This run uses the ASAP7 PDK with modified .lib files. The gates' delay, capacitance and power values were changed, so the results differ from those of the original ASAP7. The other PDK files (.lef, .gds, wire RC) are unchanged.

## src/rtl/vga_timing_pkg.sv

```systemverilog
// vga_timing_pkg: default 320x480 raster geometry and counter-width helper.
package vga_timing_pkg;
    localparam int DEF_H_ACTIVE = 320;
    localparam int DEF_H_FP     = 8;
    localparam int DEF_H_SYNC   = 48;
    localparam int DEF_H_BP     = 24;
    localparam int DEF_V_ACTIVE = 480;
    localparam int DEF_V_FP     = 10;
    localparam int DEF_V_SYNC   = 2;
    localparam int DEF_V_BP     = 33;

    function automatic int clog2_total(input int active, input int fp, input int sync, input int bp);
        return $clog2(active + fp + sync + bp);
    endfunction
endpackage

```

## src/rtl/vga_timing_gen_axis.sv

```systemverilog
// timing_axis_cntr: one raster axis; count register plus sync/blank decoded from the next count.
module timing_axis_cntr
    import vga_timing_pkg::*;
#(
    parameter int ACTIVE = DEF_H_ACTIVE,
    parameter int FP     = DEF_H_FP,
    parameter int SYNC   = DEF_H_SYNC,
    parameter int BP     = DEF_H_BP,
    parameter bit POL    = 1'b0,
    localparam int W     = clog2_total(ACTIVE, FP, SYNC, BP)
) (
    input  logic         clock,
    input  logic         reset,
    input  logic         step_en,
    output logic [W-1:0] count,
    output logic         wrap,
    output logic         sync,
    output logic         blank
);
    localparam int TOTAL = ACTIVE + FP + SYNC + BP;
    // Every boundary is below TOTAL, so it fits the W-bit count exactly.
    localparam logic [W-1:0] LAST    = W'(TOTAL - 1);
    localparam logic [W-1:0] BLANK_LO = W'(ACTIVE);
    localparam logic [W-1:0] SYNC_LO = W'(ACTIVE + FP);
    localparam logic [W-1:0] SYNC_HI = W'(ACTIVE + FP + SYNC);

    if (ACTIVE < 1 || FP < 1 || SYNC < 1 || BP < 1) begin : g_bad
        $error("timing_axis_cntr: ACTIVE, FP, SYNC and BP must all be nonzero");
    end

    logic [W-1:0] next_count;

    always_comb begin
        wrap       = step_en && count == LAST;
        next_count = wrap ? '0 : step_en ? count + W'(1) : count;
        blank      = next_count >= BLANK_LO;
        sync       = (next_count >= SYNC_LO && next_count < SYNC_HI) ? POL : ~POL;
    end

    always_ff @(posedge clock or posedge reset)
        if (reset)
            count <= '0;
        else
            count <= next_count;
endmodule

```

## src/rtl/vga_timing_gen.sv

```systemverilog
// vga_timing_gen: VGA raster timing; h/v axis counters with registered sync, blank, active and strobes.
module vga_timing_gen
    import vga_timing_pkg::*;
#(
    parameter int H_ACTIVE  = DEF_H_ACTIVE,
    parameter int H_FP      = DEF_H_FP,
    parameter int H_SYNC    = DEF_H_SYNC,
    parameter int H_BP      = DEF_H_BP,
    parameter int V_ACTIVE  = DEF_V_ACTIVE,
    parameter int V_FP      = DEF_V_FP,
    parameter int V_SYNC    = DEF_V_SYNC,
    parameter int V_BP      = DEF_V_BP,
    parameter bit HSYNC_POL = 1'b0,
    parameter bit VSYNC_POL = 1'b0,
    localparam int HW       = clog2_total(H_ACTIVE, H_FP, H_SYNC, H_BP),
    localparam int VW       = clog2_total(V_ACTIVE, V_FP, V_SYNC, V_BP)
) (
    input  logic          clock,
    input  logic          reset,
    input  logic          pix_en,
    output logic          hsync,
    output logic          vsync,
    output logic          hblank,
    output logic          vblank,
    output logic          active,
    output logic [HW-1:0] pixel_x,
    output logic [VW-1:0] pixel_y,
    output logic          line_start,
    output logic          frame_start
);
    localparam int H_TOTAL = H_ACTIVE + H_FP + H_SYNC + H_BP;
    localparam int V_TOTAL = V_ACTIVE + V_FP + V_SYNC + V_BP;

    logic h_wrap, h_sync, h_blank, v_wrap, v_sync, v_blank;

    timing_axis_cntr #(.ACTIVE(H_ACTIVE), .FP(H_FP), .SYNC(H_SYNC), .BP(H_BP), .POL(HSYNC_POL)) u_h (
        .clock(clock), .reset(reset), .step_en(pix_en),
        .count(pixel_x), .wrap(h_wrap), .sync(h_sync), .blank(h_blank)
    );

    timing_axis_cntr #(.ACTIVE(V_ACTIVE), .FP(V_FP), .SYNC(V_SYNC), .BP(V_BP), .POL(VSYNC_POL)) u_v (
        .clock(clock), .reset(reset), .step_en(pix_en & h_wrap),
        .count(pixel_y), .wrap(v_wrap), .sync(v_sync), .blank(v_blank)
    );

    // An h-wrap forces a v-step, so next_y == 0 on an h-wrap exactly when v wraps.
    always_ff @(posedge clock or posedge reset)
        if (reset) begin
            hsync       <= ~HSYNC_POL;
            vsync       <= ~VSYNC_POL;
            hblank      <= 1'b0;
            vblank      <= 1'b0;
            active      <= 1'b1;
            line_start  <= 1'b0;
            frame_start <= 1'b0;
        end else begin
            hsync       <= h_sync;
            vsync       <= v_sync;
            hblank      <= h_blank;
            vblank      <= v_blank;
            active      <= ~h_blank & ~v_blank;
            line_start  <= h_wrap;
            frame_start <= h_wrap & v_wrap;
        end
endmodule

```

## config.mk

```make
export PLATFORM = asap7
export DESIGN_NAME = vga_timing_gen
export DESIGN_NICKNAME = d
export VERILOG_FILES = /design/src/rtl/vga_timing_pkg.sv /design/src/rtl/vga_timing_gen_axis.sv /design/src/rtl/vga_timing_gen.sv
export SDC_FILE = /design/constraint.sdc
export NUM_CORES = 1
export LEC_CHECK = 0
export BUFFER_PORTS_ARGS = -buffer_cell BUFx2_ASAP7_75t_R
export CAP_MARGIN = 20
export CORE_MARGIN = 1.5
export CORE_UTILIZATION = 35
export CORNER = TC
export CTS_CLUSTER_DIAMETER = 25
export DETAILED_ROUTE_END_ITERATION = 6
export PLACE_DENSITY_LB_ADDON = 0.2
export SLEW_MARGIN = 0
export SYNTH_ARGS = -nofsm -noshare
export SYNTH_HDL_FRONTEND = slang
export SYNTH_SLANG_ARGS = --single-unit
export TC_NLDM_LIB_FILES = /design/modified/asap7sc7p5t_AO_RVT_TT_nldm_211120.lib /design/modified/asap7sc7p5t_INVBUF_RVT_TT_nldm_220122.lib /design/modified/asap7sc7p5t_OA_RVT_TT_nldm_211120.lib /design/modified/asap7sc7p5t_SIMPLE_RVT_TT_nldm_211120.lib /design/modified/asap7sc7p5t_SEQ_RVT_TT_nldm_220123.lib
```

## constraint.sdc

```tcl
# times in ps, capacitances in fF
create_clock -name clock -period 200 [get_ports clock]
set_clock_uncertainty 5 [all_clocks]
set_input_delay 20 -clock clock [delete_from_list [all_inputs] [get_ports clock]]
set_output_delay 20 -clock clock [all_outputs]
set_load 2 [all_outputs]
```

## asap7_excerpts/config.mk

```make
# Excerpt of asap7/config.mk
# A value set with ?= is a default, which the design's own settings replace.
export DONT_USE_CELLS          = *x1p*_ASAP7* *xp*_ASAP7*
export DONT_USE_CELLS          += SDF* ICG*
export IO_PLACER_H             ?= M4
export IO_PLACER_V             ?= M5
export MIN_ROUTING_LAYER       ?= M2
export MIN_CLK_ROUTING_LAYER   ?= M4
export MAX_ROUTING_LAYER       ?= M7
```

## asap7_excerpts/tech.lef

```lef
# Excerpt of asap7/lef/asap7_tech_1x_201209.lef
LAYER M1
  TYPE ROUTING ;
  DIRECTION VERTICAL ;
  PITCH 0.036 ;
  WIDTH 0.018 ;
END M1
LAYER M2
  TYPE ROUTING ;
  DIRECTION HORIZONTAL ;
  WIDTH 0.018 ;
  PITCH 0.045 0.036 ;
END M2
LAYER M3
  TYPE ROUTING ;
  DIRECTION VERTICAL ;
  PITCH 0.036 ;
  WIDTH 0.018 ;
END M3
LAYER M4
  TYPE ROUTING ;
  DIRECTION HORIZONTAL ;
  PITCH 0.048 ;
  WIDTH 0.024 ;
END M4
LAYER M5
  TYPE ROUTING ;
  DIRECTION VERTICAL ;
  PITCH 0.048 ;
  WIDTH 0.024 ;
END M5
LAYER M6
  TYPE ROUTING ;
  DIRECTION HORIZONTAL ;
  PITCH 0.064 ;
  WIDTH 0.032 ;
END M6
LAYER M7
  TYPE ROUTING ;
  DIRECTION VERTICAL ;
  PITCH 0.064 ;
  WIDTH 0.032 ;
  TYPE ROUTING ;
  DIRECTION VERTICAL ;
END M7
# Excerpt of asap7/lef/asap7sc7p5t_28_R_1x_220121a.lef
SITE asap7sc7p5t
  CLASS CORE ;
  SIZE 0.054 BY 0.270 ;
END asap7sc7p5t
```

## asap7_excerpts/setRC.tcl

```tcl
# Excerpt of asap7/setRC.tcl
# Resistance in kohm and capacitance in fF, per um of wire. Final timing uses extracted values instead.
set_layer_rc -layer M2 -resistance 4.62311E-02 -capacitance 1.84542E-01
set_layer_rc -layer M3 -resistance 3.63251E-02 -capacitance 1.53955E-01
set_layer_rc -layer M4 -resistance 2.03083E-02 -capacitance 1.89434E-01
set_layer_rc -layer M5 -resistance 1.93005E-02 -capacitance 1.71593E-01
set_layer_rc -layer M6 -resistance 1.18619E-02 -capacitance 1.76146E-01
set_layer_rc -layer M7 -resistance 1.25311E-02 -capacitance 1.47030E-01
set_wire_rc -signal -resistance 3.23151E-02 -capacitance 1.73323E-01
set_wire_rc -clock -resistance 5.13971E-02 -capacitance 1.44549E-01
```

## asap7_excerpts/modified/cells.lib

```liberty
/* modified .lib (not the original values) */
/* Excerpt of the modified library that the flow read. Cells: for some kinds of gate, the type with
   the most instances after synthesis. Some cells of the worst setup path after layout are included.
   Delay tables are given for some arcs of that path, cut to the rows and columns near its slews and
   loads. Of an arc's conditions, only those that set its delay on the path are kept. The other
   tables are samples, cut to their first index points. Units and nominal conditions, the same in
   each file, are given once. Everything else is left out. */
/* /design/modified/asap7sc7p5t_AO_RVT_TT_nldm_211120.lib (modified) */
library (asap7sc7p5t_AO_RVT_TT_nldm_211120) {
  delay_model : table_lookup;
  capacitive_load_unit (1,ff);
  leakage_power_unit : "1pW";
  time_unit : "1ps";
  voltage_unit : "1V";
  input_threshold_pct_fall : 50;
  input_threshold_pct_rise : 50;
  nom_voltage : 0.7;
  output_threshold_pct_fall : 50;
  output_threshold_pct_rise : 50;
  slew_lower_threshold_pct_fall : 10;
  slew_lower_threshold_pct_rise : 10;
  slew_upper_threshold_pct_fall : 90;
  slew_upper_threshold_pct_rise : 90;
  lu_table_template (delay_template_7x7_x1) {
    variable_1 : input_net_transition;
    variable_2 : total_output_net_capacitance;
  }
  cell (AO21x1_ASAP7_75t_R) {
    area : 0.08748;
    leakage_power () {
      value : 155.306;
    }
    pin (Y) {
      direction : output;
      function : "(A1 * A2) + (B)";
      timing () {
        related_pin : "A1";
        timing_sense : positive_unate;
        timing_type : combinational;
        cell_rise (delay_template_7x7_x1) {
          index_1 ("5, 10, 20");
          index_2 ("0.72, 1.44");
          values ( \
            "9.25568, 11.0723", \
            "9.87068, 11.6865", \
            "11.0004, 12.8181" \
          );
        }
      }
    }
    pin (A1) {
      direction : input;
      capacitance : 0.594947;
    }
    pin (A2) {
      direction : input;
      capacitance : 0.609921;
    }
    pin (B) {
      direction : input;
      capacitance : 0.610689;
    }
  }
}
/* /design/modified/asap7sc7p5t_INVBUF_RVT_TT_nldm_220122.lib (modified) */
library (asap7sc7p5t_INVBUF_RVT_TT_nldm_211120) {
  lu_table_template (delay_template_7x7_x1) {
    variable_1 : input_net_transition;
    variable_2 : total_output_net_capacitance;
  }
  power_lut_template (power_template_7x7_x1) {
    variable_1 : input_transition_time;
    variable_2 : total_output_net_capacitance;
  }
  cell (BUFx3_ASAP7_75t_R) {
    area : 0.08748;
    leakage_power () {
      value : 214.868;
    }
    pin (Y) {
      direction : output;
      function : "A";
      timing () {
        related_pin : "A";
        timing_sense : positive_unate;
        timing_type : combinational;
        cell_rise (delay_template_7x7_x1) {
          index_1 ("5, 10, 20");
          index_2 ("1.44, 2.88, 5.76");
          values ( \
            "8.43475, 9.75865, 12.0804", \
            "9.4094, 10.7267, 13.047", \
            "11.2196, 12.5238, 14.8285" \
          );
        }
      }
    }
    pin (A) {
      direction : input;
      capacitance : 0.648478;
    }
  }
  cell (INVx1_ASAP7_75t_R) {
    area : 0.04374;
    leakage_power () {
      value : 102.829;
    }
    pin (Y) {
      direction : output;
      function : "!A";
      timing () {
        related_pin : "A";
        timing_sense : negative_unate;
        timing_type : combinational;
        cell_rise (delay_template_7x7_x1) {
          index_1 ("5, 10, 20");
          index_2 ("0.72, 1.44, 2.88");
          values ( \
            "6.63086, 9.4476, 14.9525", \
            "8.35139, 11.1513, 16.6204", \
            "11.1295, 14.6579, 20.318" \
          );
        }
      }
      internal_power () {
        related_pin : "A";
        rise_power (power_template_7x7_x1) {
          index_1 ("5, 10, 20");
          index_2 ("0.72, 1.44");
          values ( \
            "0.11185, 0.114776", \
            "0.106938, 0.109699", \
            "0.105216, 0.106961" \
          );
        }
      }
    }
    pin (A) {
      direction : input;
      capacitance : 0.768711;
    }
  }
}
/* /design/modified/asap7sc7p5t_OA_RVT_TT_nldm_211120.lib (modified) */
library (asap7sc7p5t_OA_RVT_TT_nldm_211120) {
  lu_table_template (delay_template_7x7_x1) {
    variable_1 : input_net_transition;
    variable_2 : total_output_net_capacitance;
  }
  cell (OA211x2_ASAP7_75t_R) {
    area : 0.11664;
    leakage_power () {
      value : 226.578;
    }
    pin (Y) {
      direction : output;
      function : "(A1 * B * C) + (A2 * B * C)";
      timing () {
        related_pin : "A1";
        timing_sense : positive_unate;
        timing_type : combinational;
        cell_rise (delay_template_7x7_x1) {
          index_1 ("5, 10");
          index_2 ("1.44, 2.88, 5.76");
          values ( \
            "16.932, 19.6266, 24.1256", \
            "17.8389, 20.5369, 25.0305" \
          );
        }
      }
    }
    pin (A1) {
      direction : input;
      capacitance : 0.546663;
    }
    pin (A2) {
      direction : input;
      capacitance : 0.578937;
    }
    pin (B) {
      direction : input;
      capacitance : 0.441069;
    }
    pin (C) {
      direction : input;
      capacitance : 0.452988;
    }
  }
}
/* /design/modified/asap7sc7p5t_SIMPLE_RVT_TT_nldm_211120.lib (modified) */
library (asap7sc7p5t_SIMPLE_RVT_TT_nldm_211120) {
  lu_table_template (delay_template_7x7_x1) {
    variable_1 : input_net_transition;
    variable_2 : total_output_net_capacitance;
  }
  power_lut_template (power_template_7x7_x1) {
    variable_1 : input_transition_time;
    variable_2 : total_output_net_capacitance;
  }
  cell (AND2x2_ASAP7_75t_R) {
    area : 0.08748;
    leakage_power () {
      value : 155.777;
    }
    pin (Y) {
      direction : output;
      function : "(A * B)";
      timing () {
        related_pin : "A";
        timing_sense : positive_unate;
        timing_type : combinational;
        cell_rise (delay_template_7x7_x1) {
          index_1 ("5, 10");
          index_2 ("1.44, 2.88");
          values ( \
            "13.5389, 16.0355", \
            "14.3828, 16.8719" \
          );
        }
      }
    }
    pin (A) {
      direction : input;
      capacitance : 0.550992;
    }
    pin (B) {
      direction : input;
      capacitance : 0.600007;
    }
  }
  cell (NAND2x1_ASAP7_75t_R) {
    area : 0.08748;
    leakage_power () {
      value : 156.925;
    }
    pin (Y) {
      direction : output;
      function : "(!A) + (!B)";
      timing () {
        related_pin : "A";
        timing_sense : negative_unate;
        timing_type : combinational;
        cell_rise (delay_template_7x7_x1) {
          index_1 ("5, 10");
          index_2 ("0.72, 1.44, 2.88");
          values ( \
            "7.67905, 9.87256, 14.1509", \
            "8.94845, 11.214, 15.478" \
          );
        }
      }
    }
    pin (A) {
      direction : input;
      capacitance : 1.00008;
    }
    pin (B) {
      direction : input;
      capacitance : 1.00023;
    }
  }
  cell (NOR2x1_ASAP7_75t_R) {
    area : 0.08748;
    leakage_power () {
      value : 93.5516;
    }
    pin (Y) {
      direction : output;
      function : "(!A * !B)";
      timing () {
        related_pin : "A";
        timing_sense : negative_unate;
        timing_type : combinational;
        cell_rise (delay_template_7x7_x1) {
          index_1 ("5, 10, 20");
          index_2 ("0.72, 1.44, 2.88");
          values ( \
            "7.12204, 9.27502, 13.5164", \
            "8.27587, 10.4459, 14.7093", \
            "10.1078, 12.5224, 16.8088" \
          );
        }
      }
    }
    pin (A) {
      direction : input;
      capacitance : 0.951292;
    }
    pin (B) {
      direction : input;
      capacitance : 0.966321;
    }
  }
  cell (OR2x2_ASAP7_75t_R) {
    area : 0.08748;
    pin (Y) {
      direction : output;
      function : "(A) + (B)";
      timing () {
        related_pin : "A";
        timing_sense : positive_unate;
        timing_type : combinational;
        cell_fall (delay_template_7x7_x1) {
          index_1 ("20, 40");
          index_2 ("1.44, 2.88");
          values ( \
            "17.1797, 19.3378", \
            "20.1076, 22.284" \
          );
        }
      }
    }
    pin (A) {
      direction : input;
      capacitance : 0.648598;
    }
    pin (B) {
      direction : input;
      capacitance : 0.666578;
    }
  }
  cell (OR4x1_ASAP7_75t_R) {
    area : 0.10206;
    leakage_power () {
      value : 163.441;
    }
    pin (Y) {
      direction : output;
      function : "(A) + (B) + (C) + (D)";
      timing () {
        related_pin : "A";
        timing_sense : positive_unate;
        timing_type : combinational;
        cell_fall (delay_template_7x7_x1) {
          index_1 ("5, 10, 20");
          index_2 ("0.72, 1.44, 2.88, 5.76, 11.52");
          values ( \
            "20.0079, 22.5804, 26.7249, 33.6841, 46.1107", \
            "20.503, 23.0669, 27.2316, 34.1829, 46.6056", \
            "21.971, 24.5406, 28.6888, 35.6477, 48.0875" \
          );
        }
      }
      timing () {
        related_pin : "B";
        timing_sense : positive_unate;
        timing_type : combinational;
        cell_fall (delay_template_7x7_x1) {
          index_1 ("20, 40");
          index_2 ("2.88, 5.76");
          values ( \
            "30.3651, 37.3237", \
            "33.3056, 40.2564" \
          );
        }
      }
    }
    pin (A) {
      direction : input;
      capacitance : 0.763104;
    }
    pin (B) {
      direction : input;
      capacitance : 0.706374;
    }
    pin (C) {
      direction : input;
      capacitance : 0.701155;
    }
    pin (D) {
      direction : input;
      capacitance : 0.726057;
    }
  }
  cell (OR5x1_ASAP7_75t_R) {
    area : 0.11664;
    pin (Y) {
      direction : output;
      function : "(A) + (B) + (C) + (D) + (E)";
      timing () {
        related_pin : "E";
        timing_sense : positive_unate;
        timing_type : combinational;
        cell_fall (delay_template_7x7_x1) {
          index_1 ("5, 10, 20");
          index_2 ("0.72, 1.44, 2.88");
          values ( \
            "28.6198, 31.4911, 36.0548", \
            "29.314, 32.1621, 36.7522", \
            "30.5013, 33.3528, 37.9391" \
          );
        }
      }
    }
    pin (A) {
      direction : input;
      capacitance : 0.661326;
    }
    pin (B) {
      direction : input;
      capacitance : 0.601174;
    }
    pin (C) {
      direction : input;
      capacitance : 0.599048;
    }
    pin (D) {
      direction : input;
      capacitance : 0.599854;
    }
    pin (E) {
      direction : input;
      capacitance : 0.647608;
    }
  }
  cell (TIEHIx1_ASAP7_75t_R) {
    area : 0.04374;
    leakage_power () {
      value : 0.885601;
    }
    pin (H) {
      direction : output;
      function : "1";
    }
  }
  cell (XNOR2x1_ASAP7_75t_R) {
    area : 0.17496;
    pin (Y) {
      direction : output;
      function : "(A * B) + (!A * !B)";
      timing () {
        related_pin : "B";
        timing_sense : positive_unate;
        timing_type : combinational;
        when : "A";
        cell_fall (delay_template_7x7_x1) {
          index_1 ("10, 20, 40");
          index_2 ("0.72, 1.44");
          values ( \
            "12.4645, 14.0379", \
            "14.7524, 16.3284", \
            "18.5223, 20.1273" \
          );
        }
      }
    }
    pin (A) {
      direction : input;
      capacitance : 2.03621;
    }
    pin (B) {
      direction : input;
      capacitance : 2.03191;
    }
  }
  cell (XNOR2x2_ASAP7_75t_R) {
    area : 0.16038;
    leakage_power () {
      value : 470.709;
    }
    pin (Y) {
      direction : output;
      function : "(A * B) + (!A * !B)";
      internal_power () {
        related_pin : "B";
        when : "!A";
        rise_power (power_template_7x7_x1) {
          index_1 ("5, 10");
          index_2 ("1.44, 2.88");
          values ( \
            "0.426031, 0.43285", \
            "0.422587, 0.429123" \
          );
        }
      }
    }
    pin (A) {
      direction : input;
      capacitance : 1.30336;
    }
    pin (B) {
      direction : input;
      capacitance : 1.26007;
    }
  }
}
/* /design/modified/asap7sc7p5t_SEQ_RVT_TT_nldm_220123.lib (modified) */
library (asap7sc7p5t_SEQ_RVT_TT_nldm_220123) {
  lu_table_template (delay_template_7x7) {
    variable_1 : input_net_transition;
    variable_2 : total_output_net_capacitance;
  }
  power_lut_template (passive_power_template_7x1) {
    variable_1 : input_transition_time;
  }
  cell (DFFASRHQNx1_ASAP7_75t_R) {
    area : 0.37908;
    leakage_power () {
      value : 562.682;
    }
    pin (QN) {
      direction : output;
      function : "IQN";
      timing () {
        related_pin : "CLK";
        timing_sense : non_unate;
        timing_type : rising_edge;
        cell_fall (delay_template_7x7) {
          index_1 ("20, 40");
          index_2 ("1.44, 2.88");
          values ( \
            "46.1483, 52.7835", \
            "50.2838, 56.9209" \
          );
        }
      }
    }
    pin (CLK) {
      direction : input;
      capacitance : 0.55085;
      internal_power () {
        when : "(!D * !RESETN * !SETN * !QN)";
        rise_power (passive_power_template_7x1) {
          index_1 ("5, 10, 20");
          values ( \
            "0.205601, 0.203363, 0.199606" \
          );
        }
      }
    }
    pin (D) {
      direction : input;
      capacitance : 0.668398;
    }
    pin (RESETN) {
      direction : input;
      capacitance : 0.88035;
    }
    pin (SETN) {
      direction : input;
      capacitance : 1.28455;
    }
    ff (IQN,IQNN) {
      clear : "!SETN";
      clocked_on : "CLK";
      next_state : "!D";
      preset : "!RESETN";
    }
  }
}
```

# results with the modified .lib
# After elaboration in Yosys (flattened, before gate mapping)
# Index checks and enable logic that the tools add are counted.
# totals
regBits	26
out_inout_bits	26
input_bits	3
# op_classes
muxes	6
n_bitwise	5
n_eq_ne	2
add_sub_neg	2
magnitude_cmp	6
reduce_logical	4
# ops
operator	n
$ge A10 B9 Y1 const B	2
$mux W10	2
$ge A9 B9 Y1 const B	2
$mux W9	2
$add A10 B1 Y10 const B	1
$eq A10 B10 Y1 const B	1
$lt A10 B9 Y1 const B	1
$add A9 B1 Y9 const B	1
$eq A9 B9 Y1 const B	1
$lt A9 B9 Y1 const B	1
$logic_and A1 B1 Y1	4
$and A1 B1 Y1	3
$mux W1	2
$not A1 Y1	2

# Logic depth before layout (Yosys ltp)
# depth
ltp_word	8
mapped_depth	7
ltp_nobuf	7

# Hierarchy
# Synthesis repeated with hierarchy kept, for this count alone.
# unflattened
hier_cells	148
area_unflattened_um2	21.476
# modules_own_cells
mod	cells_each	n_inst	seq_area_each_um2	area_each_um2
timing_axis_cntr (u_h)	71	1	3.412	9.317
timing_axis_cntr (u_v)	58	1	3.791	8.617
vga_timing_gen	19	1	2.654	3.543

# Worst setup path after synthesis
# No wires, ideal clock.
# synth_timing
kind	register to register
start	register u_h.count[0]
end	register vsync
slack_ps	-22.4
required_time_ps	188.9
setup_time_ps	6.1
t_arrival_ps	211.3
path_buffers	1
path_stages_with_launch	8
path_cell_list	DFFASRHQNx1 OR2x2 OR4x1 BUFx3 OR5x1 XNOR2x1 OR5x1 OR4x1
# synth_via
elab_chain_len	8
elab_cells_between_ends	10
classes_between	2 x order compare; 1 x eq/ne; 3 x mux; 1 x bitwise; 3 x reduce/logical
# synth_rtl
element	line	text
start, declared	vga_timing_gen_axis.sv:15	output logic [W-1:0] count,
start signal, assigned	vga_timing_gen_axis.sv:44	count <= next_count;
$eq A9 B9 Y1 *	vga_timing_gen_axis.sv:34	wrap = step_en && count == LAST;
$logic_and A1 B1 Y1 *	vga_timing_gen_axis.sv:34	
$and A1 B1 Y1 *	vga_timing_gen.sv:42	.clock(clock), .reset(reset), .step_en(pix_en & h_wrap),
$mux W10 / $logic_and A1 B1 Y1 (equally long branches)	vga_timing_gen_axis.sv:35, vga_timing_gen_axis.sv:34	
$mux W10 *	vga_timing_gen_axis.sv:35	next_count = wrap ? '0 : step_en ? count + W'(1) : count;
$ge A10 B9 Y1 / $lt A10 B9 Y1 (equally long branches)	vga_timing_gen_axis.sv:37	sync = (next_count >= SYNC_LO && next_count < SYNC_HI) ? POL : ~POL;
$logic_and A1 B1 Y1 *	vga_timing_gen_axis.sv:37	
$mux W1 *	vga_timing_gen_axis.sv:37	
via u_v.sync	vga_timing_gen_axis.sv:17	output logic sync,
end signal, assigned	vga_timing_gen.sv:50	vsync <= ~VSYNC_POL;
end signal, assigned	vga_timing_gen.sv:58	vsync <= v_sync;
end, declared	vga_timing_gen.sv:22	output logic vsync,
# Mark *: on every way through the listed nets, which the timed path passes. The rest lies on a longest branch.

# Worst setup path in the final report
# layout_timing
start	register u_h.count[1]
end	register vsync
# The elaborated chain is that of the path after synthesis.

# Use of the excerpt's cells after synthesis
# synth_cells_by_type
lib_cell	n	area_um2
INVx1	29	1.268
DFFASRHQNx1	26	9.856
XNOR2x2	11	1.764
OR4x1	8	0.816
AO21x1	7	0.612
AND2x2	6	0.525
NOR2x1	6	0.525
OR5x1	5	0.583
NAND2x1	4	0.350
OR2x2	4	0.350
XNOR2x1	2	0.350
OA211x2	2	0.233
BUFx3	1	0.087
TIEHIx1	1	0.044
other types (8)	22	2.114
all cells	134	19.479

# Cell delays on the worst setup path of the routed design
# Extracted parasitics: loads include the wires, and delays are computed at the effective capacitance, not at the whole load.
# layout_path_start
kind	register to register
launch_clk_at_ps	28.1
# layout_path_arcs
lib_cell	arc	edges	wire_delay_in_ps	input_slew_ps	fanout	load_fF	arc_delay_ps	out_arrival_ps
DFFASRHQNx1	CLK->QN	rise->fall	0.0	25.8	2	1.48	47.5	75.6
OR2x2	A->Y	fall->fall	0.1	20.4	2	1.57	17.4	93.1
OR4x1	A->Y	fall->fall	0.1	7.4	5	4.10	29.5	122.7
OR4x1	B->Y	fall->fall	0.8	24.8	2	3.10	31.4	154.9
XNOR2x1	B->Y	fall->fall	0.4	19.7	2	1.43	16.2	171.5
OR5x1	E->Y	fall->fall	0.1	11.1	1	0.92	30.2	201.9
OR4x1	A->Y	fall->fall	0.1	11.0	1	0.83	21.0	223.0
# layout_path_end
t_arrival_ps	223.1
required_time_ps	220.2
slack_ps	-2.9

# results with the modified .lib
==> flow_summary.yaml <==
sta:
  finalSetupViolations: 1
  maxSlewHeadroom: 0.818
  finalCritPeriodShare: 1.01
  hold_slack_ps: -0.637
  rsz0062_at_grt: "true"
  clock.fmax_mhz: 4930
  setup_slack_ps: -2.87
  slew_violations: 0
  final-hold-violation-count: 1
  setup_tns_ps: -2.87
  period_minus_slack_ps: 203
  worst_slew_pin_slew_ps: 58.2
outcome:
  violations: "negative hold slack, negative setup slack"
  status: "finished, violations left"
logic_synthesis:
  avgSynthCellArea_um2: 0.145
  ys.warnings.count: 1
  synthCells: 134
  yosysMostFrequentCell: "INVx1"
  synth-seq-cells: 26
  synth_top_area_frac: 0.506
  ys.flop_type: "DFFASRHQNx1"
  yosysSeqAreaShare: 0.506
  synth_common_cells: "INVx1, DFFASRHQNx1, XNOR2x2, OR4x1, AO21x1"
  synthArstFlopShare: 1.00
  yosys-top-cells-area: "DFFASRHQNx1, XNOR2x2, INVx1, OR4x1, AO21x1"
  synth_top_cell_by_area: "DFFASRHQNx1"
  yosysUniqueCellTypes: 22
  synth_area_um2: 19.5
worst_setup_path:
  r2r_cells: 6
  critPathLaunchType: "register"
  regToRegSetupSlack_ps: -3
  required_ps: 220
  crit_type: "register to register"
  arrival_ps: 223
  end_kind: "register"
  crit_fanout: 5
  r2r-start: "u_h.count[1]$_DFF_PP0_"
  regToRegEndpoint: "vsync$_DFF_PP1_"
finish:
  fill_cells: 300
  drive_above_1_share: 0.411
  nNetsFinal: 224
  final_area_um2: 27.1
  final_util: 0.502
  areaGrowthSynthToFinish_pct: 39.0
  antenna_cells: 0
floorplan:
  core_area_um2: 53.9
  row_count: 27
  die-height_um: 10.5
  die_w_um: 10.5
  die_area_um2: 109
  initial_core_util: 0.361
  num_io_pins: 29
clocking:
  cts-root-buf: "BUFx2"
  clock_latency_ps: 29
  cts_num_sinks: 26
  cts_made_buffers: 3
  path_clk_slew_ps: 26
  cts_tree: "done"
  cts_max_level: 1
  clockBufferDepth: 2
  postCtsHoldBufs: 0
  cts.repair.resized: 0
power_and_ir_drop:
  switching_share: 0.480
  clkPwrFrac: 0.146
  p_int_mw: 0.210
  p_per_area_nw_per_um2: 14900
  switchingPower_mw: 0.194
  combinationalPowerShare: 0.509
  p_leak_nw: 28.8
  p_total_mw: 0.404
  peakVddDrop_mv: 3.81
  seqPwrFrac: 0.345
drt:
  dr_wl_m4_um: 33
  wl_m2_um: 150
  highest_layer: "M5"
  drc: 0
  drt-pass1-iter-count: 2
  drt-initial-drc-count: 25
  routed-wl-m3_um: 201
  vias: 1463
  wl_um: 396
  ant_nets: 0
  viasPerCell: 5.36
  wl_per_cell_um: 1.45
place:
  port_buffers: 28
  post_dp_cell_area_um2: 26.5
  routabilityCongestion: 0.521
  hpwl_um: 326
global_routing:
  grt_usage: 0.0452
  grt_start_max_net_pins: 27
  grt_pass1_vias: 1417
  grt_pass1_wl_um: 648
  overflow: 0
job:
  drv_cap: 0
hold_path:
  hold_path_class: "primary input to asynchronous set/reset pin"
==> flip-flops by register name (all words and copies together) (netlist names) <==
| name | flops |
|---|---|
| u_v.count | 10 |
| u_h.count | 9 |
| active | 1 |
| frame_start | 1 |
| hblank | 1 |
| hsync | 1 |
| line_start | 1 |
| vblank | 1 |
| vsync | 1 |
==> area by class of cell <==
type | instances | area, µm² | area share
well taps | 54 | 1.57 | 0.0582
clock buffers | 3 | 0.219 | 0.00808
repair buffers | 59 | 4.81 | 0.178
flip-flops and latches | 26 | 9.86 | 0.364
tie cells | 26 | 1.14 | 0.0420
multi-input cells | 74 | 8.09 | 0.299
inverters | 31 | 1.39 | 0.0512
==> logic make-up after synthesis <==
family	Yosys count	share of synthesized area
buffers and inverters	33	0.0793
AO/OA/AOI/OAI	11	0.0539
flip-flops	26	0.506
other	1	0.00225
AND/OR/NAND/NOR	50	0.250
XOR/XNOR	13	0.109
==> power by group through the flow <==
stage          Sequential [mW]  Combinational [mW]  Clock [mW]
2_1_floorplan            0.155               0.123           0
3_3_place_gp             0.142               0.200           0
3_5_place_dp             0.143               0.202           0
4_1_cts                  0.140               0.207      0.0596
5_1_grt                  0.141               0.218      0.0630
6_report                 0.140               0.206      0.0590
==> through the flow <==
step           std cells  setup slack, ps
3_5_place_dp         266            0.592
4_1_cts              271            -2.11
2_1_floorplan        159            -16.1
3_3_place_gp         266            0.993
5_1_grt              273            -7.16
6_report             273            -2.87
==> critical path, cell delays in order, from the launching register on <==
cell and delay [ps]:
DFFASRHQNx1 48, OR2x2 17, OR4x1 29, OR4x1 31, XNOR2x1 16, OR5x1 30, OR4x1 21
==> worst max path at each step <==
| stage | start | to | slack, ps | cells past startpoint |
|---|---|---|---|---|
| after floorplan | u_h.count[0]$_DFF_PP0_ | vsync$_DFF_PP1_ | -16 | 7 |
| after global placement | u_h.count[0]$_DFF_PP0_ | active$_DFF_PP1_ | 1 | 7 |
| after detailed placement | u_h.count[0]$_DFF_PP0_ | vsync$_DFF_PP1_ | 0.6 | 6 |
| after CTS | u_h.count[1]$_DFF_PP0_ | vsync$_DFF_PP1_ | -2 | 6 |
| after global routing | u_h.count[0]$_DFF_PP0_ | vsync$_DFF_PP1_ | -7 | 6 |
| final | u_h.count[1]$_DFF_PP0_ | vsync$_DFF_PP1_ | -3 | 6 |
==> per-layer routing <==
| metal | up-vias | track usage |
|---|---|---|
| M6 | 0 | 0 |
| M1 | 576 | - |
| M2 | 799 | 0.0940 |
| M4 | 18 | 0.0168 |
| M3 | 70 | 0.0942 |
| M5 | 0 | 0.0136 |
| M7 | - | 0 |
==> timing repair <==
| action | in CTS | in global routing |
|---|---|---|
| pin swaps | 0 | 6 |
| setup endpoints to repair | 2 | 3 |
| setup buffers | 2 | 2 |
==> placed cells by master (no fill, tap or decap) <==
cell type / n
BUFx2: 31
BUFx3: 30
INVx1: 29
DFFASRHQNx1: 26
TIEHIx1: 26
XNOR2x2: 11
OR4x1: 8
AO21x1: 7
NOR2x1: 6
OR3x1: 6
OR5x1: 5
AND2x2: 5
NAND2x1: 4
OR2x2: 4
AND4x1: 4
AND3x1: 4
INVx2: 2
XNOR2x1: 2
OA21x2: 2
OA211x2: 2
NOR3x1: 2
OR4x2: 1
AND2x4: 1
BUFx6f: 1
(Power assumes the default switching activity.)
